$ cat src/rtl/card_shoe.sv
// Card shoe: deals 52 cards without repeats, starting each search at an LFSR-chosen index.
// Optional macro CARD_SHOE_FACE_TEN_EN makes J/Q/K read as 10 on `card`.
module card_shoe (
   input  logic       clk,
   input  logic       resetn,
   input  logic       draw_req,
   input  logic       shuffle,
   output logic [3:0] card,
   output logic [1:0] suit,
   output logic       card_valid,
   output logic       busy,
   output logic [5:0] cards_left,
   output logic       deck_empty,
   output logic       reshuffled,
   output logic [1:0] state_dbg
);

   // Handshake: draw_req/shuffle are sampled only while busy is low (IDLE); nothing is
   // queued. Each accepted draw_req yields exactly one card_valid pulse, and card/suit
   // stay stable from that pulse until the next one.

   typedef enum logic [1:0] {
      IDLE      = 2'd0,
      RESHUFFLE = 2'd1,
      PROBE     = 2'd2,
      DELIVER   = 2'd3
   } state_t;

   state_t      state, next_state;
   logic [51:0] used;
   logic [5:0]  probe_idx;
   logic        pend_draw;
   logic [7:0]  lfsr;
   logic [7:0]  lfsr_nxt;
   logic [5:0]  start_idx;
   logic [5:0]  idx_base;
   logic [1:0]  idx_suit;
   logic [3:0]  rank;
   logic [3:0]  card_val;

   assign lfsr_nxt  = {lfsr[6:0], lfsr[7] ^ lfsr[5] ^ lfsr[4] ^ lfsr[3]};
   assign start_idx = (lfsr[5:0] >= 6'd52) ? (lfsr[5:0] - 6'd52) : lfsr[5:0];

   // A nonzero seed never reaches zero; the reload only guards against upsets.
   always_ff @(posedge clk or negedge resetn) begin
      if (!resetn)
         lfsr <= 8'hA5;
      else
         lfsr <= (lfsr_nxt == 8'h00) ? 8'h01 : lfsr_nxt;
   end

   always_comb begin
      idx_suit = 2'd0;
      idx_base = 6'd0;
      if (probe_idx >= 6'd39) begin
         idx_suit = 2'd3;
         idx_base = 6'd39;
      end else if (probe_idx >= 6'd26) begin
         idx_suit = 2'd2;
         idx_base = 6'd26;
      end else if (probe_idx >= 6'd13) begin
         idx_suit = 2'd1;
         idx_base = 6'd13;
      end
      rank = 4'(probe_idx - idx_base) + 4'd1;
`ifdef CARD_SHOE_FACE_TEN_EN
      card_val = (rank > 4'd10) ? 4'd10 : rank;
`else
      card_val = rank;
`endif
   end

   // State register
   always_ff @(posedge clk or negedge resetn) begin
      if (!resetn)
         state <= IDLE;
      else
         state <= next_state;
   end

   // Next-state logic
   always_comb begin
      next_state = state;
      case (state)
         IDLE: begin
            if (shuffle)
               next_state = RESHUFFLE;
            else if (draw_req)
               next_state = (cards_left == 6'd0) ? RESHUFFLE : PROBE;
         end
         RESHUFFLE: next_state = pend_draw ? PROBE : IDLE;
         PROBE:     next_state = used[probe_idx] ? PROBE : DELIVER;
         DELIVER:   next_state = IDLE;
         default:   next_state = IDLE;
      endcase
   end

   // Output logic
   always_comb begin
      busy       = (state != IDLE);
      card_valid = (state == DELIVER);
      reshuffled = (state == RESHUFFLE);
      state_dbg  = state;
   end

   assign deck_empty = (cards_left == 6'd0);

   // Deck datapath: bitmap, count, probe pointer and the delivered card register.
   always_ff @(posedge clk or negedge resetn) begin
      if (!resetn) begin
         used       <= '0;
         cards_left <= 6'd52;
         probe_idx  <= 6'd0;
         pend_draw  <= 1'b0;
         card       <= 4'd0;
         suit       <= 2'd0;
      end else begin
         case (state)
            IDLE: begin
               if (!shuffle && draw_req) begin
                  if (cards_left == 6'd0)
                     pend_draw <= 1'b1;
                  else
                     probe_idx <= start_idx;
               end
            end
            RESHUFFLE: begin
               used       <= '0;
               cards_left <= 6'd52;
               if (pend_draw) begin
                  probe_idx <= start_idx;
                  pend_draw <= 1'b0;
               end
            end
            PROBE: begin
               if (used[probe_idx]) begin
                  probe_idx <= (probe_idx == 6'd51) ? 6'd0 : (probe_idx + 6'd1);
               end else begin
                  used[probe_idx] <= 1'b1;
                  cards_left      <= cards_left - 6'd1;
                  card            <= card_val;
                  suit            <= idx_suit;
               end
            end
            default: ;
         endcase
      end
   end

endmodule

$ cat config.mk
export PLATFORM = asap7
export DESIGN_NAME = card_shoe
export DESIGN_NICKNAME = d
export VERILOG_FILES = /design/src/rtl/card_shoe.sv
export SDC_FILE = /design/constraint.sdc
export NUM_CORES = 1
export LEC_CHECK = 0
export ABC_AREA = 1
export BUFFER_PORTS_ARGS = -buffer_cell BUFx4_ASAP7_75t_R
export CORE_MARGIN = 0.75
export CORE_UTILIZATION = 25
export CORNER = TC
export DETAILED_ROUTE_END_ITERATION = 8
export GPL_TIMING_DRIVEN = 0
export PLACE_DENSITY = 0.52
export SLEW_MARGIN = 10
export SYNTH_ARGS = -nofsm -noshare
export SYNTH_HDL_FRONTEND = slang
export SYNTH_SLANG_ARGS = --single-unit
$ cat constraint.sdc
# times in ps, capacitances in fF
create_clock -name clk -period 710 [get_ports clk]
set_input_delay 177.5 -clock clk [delete_from_list [all_inputs] [get_ports clk]]
set_output_delay 177.5 -clock clk [all_outputs]
set_load 3 [all_outputs]
$ cat asap7_excerpts/config.mk
# From asap7/config.mk (excerpt)
# The design's config.mk overrides what is set with ?=.
export DONT_USE_CELLS          = *x1p*_ASAP7* *xp*_ASAP7*
export DONT_USE_CELLS          += SDF* ICG*
export PLACE_DENSITY ?= 0.60
export MIN_ROUTING_LAYER       ?= M2
export MIN_CLK_ROUTING_LAYER   ?= M4
export MAX_ROUTING_LAYER       ?= M7
$ cat asap7_excerpts/tech.lef
# From asap7/lef/asap7_tech_1x_201209.lef (excerpt)
LAYER M1
  TYPE ROUTING ;
  DIRECTION VERTICAL ;
  PITCH 0.036 ;
  WIDTH 0.018 ;
END M1
LAYER M2
  TYPE ROUTING ;
  DIRECTION HORIZONTAL ;
  WIDTH 0.018 ;
  PITCH 0.045 0.036 ;
END M2
LAYER M3
  TYPE ROUTING ;
  DIRECTION VERTICAL ;
  PITCH 0.036 ;
  WIDTH 0.018 ;
END M3
LAYER M4
  TYPE ROUTING ;
  DIRECTION HORIZONTAL ;
  PITCH 0.048 ;
  WIDTH 0.024 ;
END M4
LAYER M5
  TYPE ROUTING ;
  DIRECTION VERTICAL ;
  PITCH 0.048 ;
  WIDTH 0.024 ;
END M5
LAYER M6
  TYPE ROUTING ;
  DIRECTION HORIZONTAL ;
  PITCH 0.064 ;
  WIDTH 0.032 ;
END M6
LAYER M7
  TYPE ROUTING ;
  DIRECTION VERTICAL ;
  PITCH 0.064 ;
  WIDTH 0.032 ;
  TYPE ROUTING ;
  DIRECTION VERTICAL ;
END M7
# From asap7/lef/asap7sc7p5t_28_R_1x_220121a.lef (excerpt)
SITE asap7sc7p5t
  CLASS CORE ;
  SIZE 0.054 BY 0.270 ;
END asap7sc7p5t
$ cat asap7_excerpts/setRC.tcl
# From asap7/setRC.tcl (excerpt)
# Resistance in kohm and capacitance in fF, per um of wire. Final timing uses extracted values instead.
set_layer_rc -layer M2 -resistance 4.62311E-02 -capacitance 1.84542E-01
set_layer_rc -layer M3 -resistance 3.63251E-02 -capacitance 1.53955E-01
set_layer_rc -layer M4 -resistance 2.03083E-02 -capacitance 1.89434E-01
set_layer_rc -layer M5 -resistance 1.93005E-02 -capacitance 1.71593E-01
set_layer_rc -layer M6 -resistance 1.18619E-02 -capacitance 1.76146E-01
set_layer_rc -layer M7 -resistance 1.25311E-02 -capacitance 1.47030E-01
set_wire_rc -signal -resistance 3.23151E-02 -capacitance 1.73323E-01
set_wire_rc -clock -resistance 5.13971E-02 -capacitance 1.44549E-01
$ cat asap7_excerpts/cells.lib
/* Parts of the Liberty data used for synthesis and timing (excerpt, values as in the source). It
   holds, for a selection of cell families, the type with the most instances after synthesis. Some
   cells of the worst setup path after layout are included. Some of that path's arcs have their
   delay table, in full. Units and nominal conditions, the same in each file, are given once.
   Everything else is left out. */
/* asap7/lib/NLDM/asap7sc7p5t_AO_RVT_TT_nldm_211120.lib.gz */
library (asap7sc7p5t_AO_RVT_TT_nldm_211120) {
  delay_model : table_lookup;
  capacitive_load_unit (1,ff);
  leakage_power_unit : "1pW";
  time_unit : "1ps";
  voltage_unit : "1V";
  nom_temperature : 25;
  nom_voltage : 0.7;
  operating_conditions (PVT_0P7V_25C) {
    process : 1;
    temperature : 25;
    voltage : 0.7;
  }
  cell (AO21x1_ASAP7_75t_R) {
    area : 0.08748;
    leakage_power () {
      value : 121.333;
    }
    pin (Y) {
      direction : output;
      function : "(A1 * A2) + (B)";
    }
    pin (A1) {
      direction : input;
      capacitance : 0.556025;
    }
    pin (A2) {
      direction : input;
      capacitance : 0.57002;
    }
    pin (B) {
      direction : input;
      capacitance : 0.570737;
    }
  }
}
/* asap7/lib/NLDM/asap7sc7p5t_INVBUF_RVT_TT_nldm_220122.lib.gz */
library (asap7sc7p5t_INVBUF_RVT_TT_nldm_211120) {
  lu_table_template (delay_template_7x7_x1) {
    variable_1 : input_net_transition;
    variable_2 : total_output_net_capacitance;
  }
  cell (BUFx4_ASAP7_75t_R) {
    area : 0.10206;
    pin (Y) {
      direction : output;
      function : "A";
      timing () {
        related_pin : "A";
        timing_sense : positive_unate;
        timing_type : combinational;
        cell_fall (delay_template_7x7_x1) {
          index_1 ("5, 10, 20, 40, 80, 160, 320");
          index_2 ("2.88, 5.76, 11.52, 23.04, 46.08, 92.16, 184.32");
          values ( \
            "26.2343, 29.8807, 35.8191, 46.0612, 65.2762, 102.994, 178.149", \
            "27.8941, 31.5193, 37.4587, 47.7371, 66.9636, 104.715, 179.896", \
            "31.4725, 35.1102, 41.0524, 51.3385, 70.5737, 108.308, 183.491", \
            "38.9116, 42.5448, 48.4766, 58.6905, 77.8623, 115.406, 190.55", \
            "50.9699, 54.8296, 60.9802, 71.3553, 90.5755, 128.231, 203.381", \
            "67.451, 71.7564, 78.3801, 89.2315, 108.58, 146.122, 221.033", \
            "89.6679, 94.5543, 101.947, 113.531, 133.21, 170.792, 245.969" \
          );
        }
      }
    }
    pin (A) {
      direction : input;
      capacitance : 0.538751;
    }
  }
  cell (INVx1_ASAP7_75t_R) {
    area : 0.04374;
    leakage_power () {
      value : 51.1588;
    }
    pin (Y) {
      direction : output;
      function : "!A";
    }
    pin (A) {
      direction : input;
      capacitance : 0.619928;
    }
  }
}
/* asap7/lib/NLDM/asap7sc7p5t_SEQ_RVT_TT_nldm_220123.lib */
library (asap7sc7p5t_SEQ_RVT_TT_nldm_220123) {
  cell (DFFASRHQNx1_ASAP7_75t_R) {
    area : 0.37908;
    leakage_power () {
      value : 288.555;
    }
    pin (QN) {
      direction : output;
      function : "IQN";
    }
    pin (CLK) {
      direction : input;
      capacitance : 0.462899;
    }
    pin (D) {
      direction : input;
      capacitance : 0.561679;
    }
    pin (RESETN) {
      direction : input;
      capacitance : 0.73979;
    }
    pin (SETN) {
      direction : input;
      capacitance : 1.07945;
    }
    ff (IQN,IQNN) {
      clear : "!SETN";
      clocked_on : "CLK";
      next_state : "!D";
      preset : "!RESETN";
    }
  }
}
/* asap7/lib/NLDM/asap7sc7p5t_SIMPLE_RVT_TT_nldm_211120.lib.gz */
library (asap7sc7p5t_SIMPLE_RVT_TT_nldm_211120) {
  lu_table_template (delay_template_7x7_x1) {
    variable_1 : input_net_transition;
    variable_2 : total_output_net_capacitance;
  }
  cell (NAND2x1_ASAP7_75t_R) {
    area : 0.08748;
    leakage_power () {
      value : 91.2355;
    }
    pin (Y) {
      direction : output;
      function : "(!A) + (!B)";
    }
    pin (A) {
      direction : input;
      capacitance : 0.990183;
    }
    pin (B) {
      direction : input;
      capacitance : 0.990331;
    }
  }
  cell (NOR2x1_ASAP7_75t_R) {
    area : 0.08748;
    leakage_power () {
      value : 82.0628;
    }
    pin (Y) {
      direction : output;
      function : "(!A * !B)";
    }
    pin (A) {
      direction : input;
      capacitance : 1.00136;
    }
    pin (B) {
      direction : input;
      capacitance : 1.01718;
    }
  }
  cell (NOR2x2_ASAP7_75t_R) {
    area : 0.1458;
    pin (Y) {
      direction : output;
      function : "(!A * !B)";
      timing () {
        related_pin : "B";
        timing_sense : negative_unate;
        timing_type : combinational;
        cell_fall (delay_template_7x7_x1) {
          index_1 ("5, 10, 20, 40, 80, 160, 320");
          index_2 ("1.44, 2.88, 5.76, 11.52, 23.04, 46.08, 92.16");
          values ( \
            "7.57852, 10.0167, 14.8267, 24.2517, 43.0262, 80.4816, 155.398", \
            "9.17407, 11.6296, 16.5004, 25.9813, 44.7766, 82.1907, 157.094", \
            "11.8038, 14.945, 20.0166, 29.4381, 48.2054, 85.619, 160.568", \
            "15.4181, 19.7415, 26.3428, 36.6075, 55.2911, 92.6431, 167.442", \
            "20.3562, 26.1443, 35.2838, 48.8873, 69.9344, 107.437, 181.927", \
            "27.1927, 35.0518, 47.4939, 66.1956, 94.2054, 136.107, 210.979", \
            "36.7279, 47.3142, 63.9741, 89.743, 127.333, 184.934, 269.099" \
          );
        }
      }
    }
    pin (A) {
      direction : input;
      capacitance : 1.93079;
    }
    pin (B) {
      direction : input;
      capacitance : 2.05083;
    }
  }
}
Cells and area after synthesis, for the excerpt's cell types.
Instances and area: NAND2x1 (number 122, area 10.673 sq um); DFFASRHQNx1 (number 81, area 30.705 sq um); INVx1 (number 80, area 3.499 sq um); NOR2x1 (number 76, area 6.648 sq um); AO21x1 (number 65, area 5.686 sq um); NOR2x2 (number 6, area 0.875 sq um); types not in the excerpt (29) (number 263, area 31.989 sq um); all cells (number 693, area 90.075 sq um).

Worst setup path after layout, arc by arc. Loads are pin plus wire capacitance. Wire resistance can move a delay away from a plain table lookup.

Path type: reg2out. Launch clock arrival: 67.2 ps.

Arc by arc: DFFASRHQNx1 (pins CLK->QN, edges rise->fall, wire delay to the input 0.0 ps, input slew 29.6 ps, fanout 2, output load 1.11 fF, cell delay 63.3 ps, output arrival 130.5 ps); BUFx2 (pins A->Y, edges fall->fall, wire delay to the input 0.1 ps, input slew 24.5 ps, fanout 10, output load 9.86 fF, cell delay 39.5 ps, output arrival 170.1 ps); INVx1 (pins A->Y, edges fall->rise, wire delay to the input 0.8 ps, input slew 40.6 ps, fanout 2, output load 3.16 fF, cell delay 29.5 ps, output arrival 200.3 ps); NOR2x2 (pins B->Y, edges rise->fall, wire delay to the input 0.2 ps, input slew 36.5 ps, fanout 8, output load 10.67 fF, cell delay 32.0 ps, output arrival 232.6 ps); BUFx2 (pins A->Y, edges fall->fall, wire delay to the input 0.7 ps, input slew 55.3 ps, fanout 10, output load 13.66 fF, cell delay 54.2 ps, output arrival 287.5 ps); BUFx4 (pins A->Y, edges fall->fall, wire delay to the input 2.1 ps, input slew 54.9 ps, fanout 1, output load 3.15 fF, cell delay 43.7 ps, output arrival 333.2 ps).

Arrival: 333.5 ps. Required time: 532.5 ps. Slack: 199.0 ps.

==> results.md <==
* PwrDens at 8250 nW/um2
* Hold Slack at 52.7 ps
* Final nets at 810
* Reg power frac at 18.7%
* Drt pass-1 iters at 3
* Clock net sink count at 81
* Worst Path Max Fanout at 10
* GRT overflow at 0
* All-Layer GR Usage at 6.36%
* Vias in the first global route at 5525
* Worst-margin pin slew at 227 ps
* Fmax at 1960 MHz
* Critical path arrival at 334 ps
* Wl on M2 at 967 um
* RSZ-0062 raised after global routing: no
* M3 routed WL at 1.07 mm
* Comb power frac at 70.4%
* Yosys top cell by area: DFFASRHQNx1
* Diode count at 0
* Fin. Hold Viols at 0
* H-tree depth at 3
* Share of the synthesized area in the top cell type at 34.1%
* Clock power frac at 10.9%
* Post-DRT Antenna Nets at 0
* Layout area overhead at 12.7%
* I/O pins at 22
* Placed cell areas at 99.8 um2
* CTS root buffer: BUFx4
* Sw Share at 53.9%
* Commonest non-fill, non-tap cell in the layout: NAND2x1
* Synth Register Bits at 81
* CTS tree: done
* Setup total negative slack at 0 ps
* Area share of and/or/nand/nor cells after synthesis at 33.1%
* Layout cell share with drive strength beyond 1 at 21.4%
* Detailed Route WL at 2.15 mm
* Main combinational cell family by area after synthesis: simple AND/OR/NAND/NOR gates
* Via count at 6260
* Synth Instances at 693
* Most frequent cells in the layout: 122 x NAND2x1, 81 x DFFASRHQNx1, 81 x TIEHIx1
* Post-synthesis xor/xnor area fraction at 2.67%
* Final core utilization at 28.3%
* Slew margin rel. at 29.1%
* CTS Buffer Depth at 2
* M4 Routed Length at 99 um
* Syn avg cell area at 0.130 um2
* Mean number of vias per cell at 6.59
* # hold bufs at CTS at 0
* Synth warn at 1
* Clock Skews at 5.32 ps
* Total setup buffers inserted after CTS at 0
* Maxcap violations at 0
* Top cells by area, synth: DFFASRHQNx1 34%, NAND2x1 12%, NOR2x1 7.4%
* Initial Util at 25.1%
* Mapped cell area at 90.1 um2
* VDD IR max at 2.17 mV
* Port-buffer cells at 21
* Design internal power at 0.386 mW
* Die extent in y at 20.5 um
* CTS Buf Count at 9
* Die area at 419 um2
* Fin. max-slew vios at 0
* Post-synthesis compound-gate area fraction at 20.5%
* Tmin final at 511 ps
* Placed cell count at 934
* Core ar. at 358 um2
* Clock slew at reported path FFs at 30 ps
* DRC at 0
* Startpoint class of the critical path: register
* Synth cell types at 35
* P_sw at 0.452 mW
* Gpl congestion at 0.563
* Static leakage at 74.9 nW
* Fin area at 102 um2
* DIE WIDTH at 20.5 um
* HP Class: register to register
* Mean routed wirelength per cell at 2.26 um
* Detailed Place HPWL at 1.57 mm
* # rows at 70
* Layout Cells excl Fill at 950
* First-pass GRT wire length at 3.22 mm
* Largest net degree at the start of global routing at 82
* CP required at 533 ps
* Final Cycle Share at 72.0%
* Worst setup path category: register to primary output
* Final setup fails at 0
* Post-cts sizing count at 0
* Adder-cell area share of the yosys netlist at 0.227%
* Status: finished, final reports clean
* CP Capture Type: primary output
* Seq/Total Area, Yosys at 34.1%
* Iteration-0 DRC Markers at 129
* Clock latency at the later pin of the worst-skew pair at 68 ps
## path summary, 6_finish.rpt
path | end | startpoint | depth (start not counted) | slack, ps
setup / recovery | reshuffled | state_dbg[1]$_DFFE_PN0P_ | 5 | 199
hold / removal | lfsr[2]$_DFF_PN1_ | lfsr[1]$_DFF_PN0_ | 1 | 53
setup reg to reg | card[3]$_DFFE_PN0P_ | probe_idx[2]$_DFFE_PN0P_ | 13 | 262
hold reg to reg | lfsr[2]$_DFF_PN1_ | lfsr[1]$_DFF_PN0_ | 1 | 53
max in group asynchronous | cards_left[2]$_DFFE_PN1P_ | resetn | 1 | 474
min in group asynchronous | lfsr[6]$_DFF_PN0_ | resetn | 1 | 144
## area by class of cell
class                   instances  area [um2]
plain buffers                  32        4.20
clock buffers                  11        1.30
clock inverters                 5       0.452
fillers                      1718         257
inverters                      89        4.21
multi-input cells             490        50.9
flip-flops and latches         81        30.7
well taps                     140        4.08
tie cells                      81        3.54
repair buffers                 21        2.14
## logic make-up (layout without fill, tap and decap cells)
logic type / after synthesis / after routing
AOI/OAI and AO/OA: 177 / 177
xor gates and xnor gates: 15 / 15
adders and majority gates: 1 / 1
buffers and inverters: 121 / 158
DFF: 81 / 81
other: 1 / 81
and+or+nand+nor: 297 / 297
## power by group through the flow
stage	Sequential, mW	Combinational [mW]	Clock (mW)
4_1_cts	0.157	0.592	0.0929
3_3_place_gp	0.160	0.590	0
3_5_place_dp	0.160	0.591	0
5_1_grt	0.159	0.616	0.0968
6_report	0.157	0.590	0.0913
2_1_floorplan	0.157	0.494	0
## cells in the mapped netlist, drive strengths merged
cell type  number
OA21           25
NOR2           82
AO32            1
DFFASRHQN      81
XNOR2           1
BUF            32
OR3             4
AND2           29
AOI21          26
OR5             1
AND3           10
NOR3           14
NAND3          15
XOR2           14
OAI22           3
NAND2         141
OAI21          56
TIEHI           1
AO21           65
FA              1
INV            89
AND5            1
AOI22           1
## worst max-delay path, cell delays in order, from the launching register on
cell and delay (ps):
DFFASRHQNx1 63, BUFx2 40, INVx1 29, NOR2x2 32, BUFx2 54, BUFx4 44
## per-layer routing
| layer | GRT usage, % | part of all wire (%) | vias to the layer above |
|---|---|---|---|
| M4 | 1.11 | 4.6 | 18 |
| M3 | 12.9 | 50 | 231 |
| M2 | 16.0 | 45 | 3678 |
| M6 | 0 | 0 | 0 |
| M1 | - | - | 2333 |
| M5 | 0.802 | 0.74 | 0 |
| M7 | 0 | 0 | - |
## sequential cells by signal (all words and copies together), names as in the netlist
register and flops:
used 52, lfsr 8, cards_left 6, probe_idx 6, card 4, state_dbg 2
suit 2, pend_draw 1
## through the flow
stage               power, mW  setup slack (ps)
global route            0.872               180
CTS                     0.842               195
floorplan               0.651               296
finish                  0.837               199
detailed placement      0.751               262
global placement        0.750               263
Note: power is estimated with default switching activity, not from simulation.
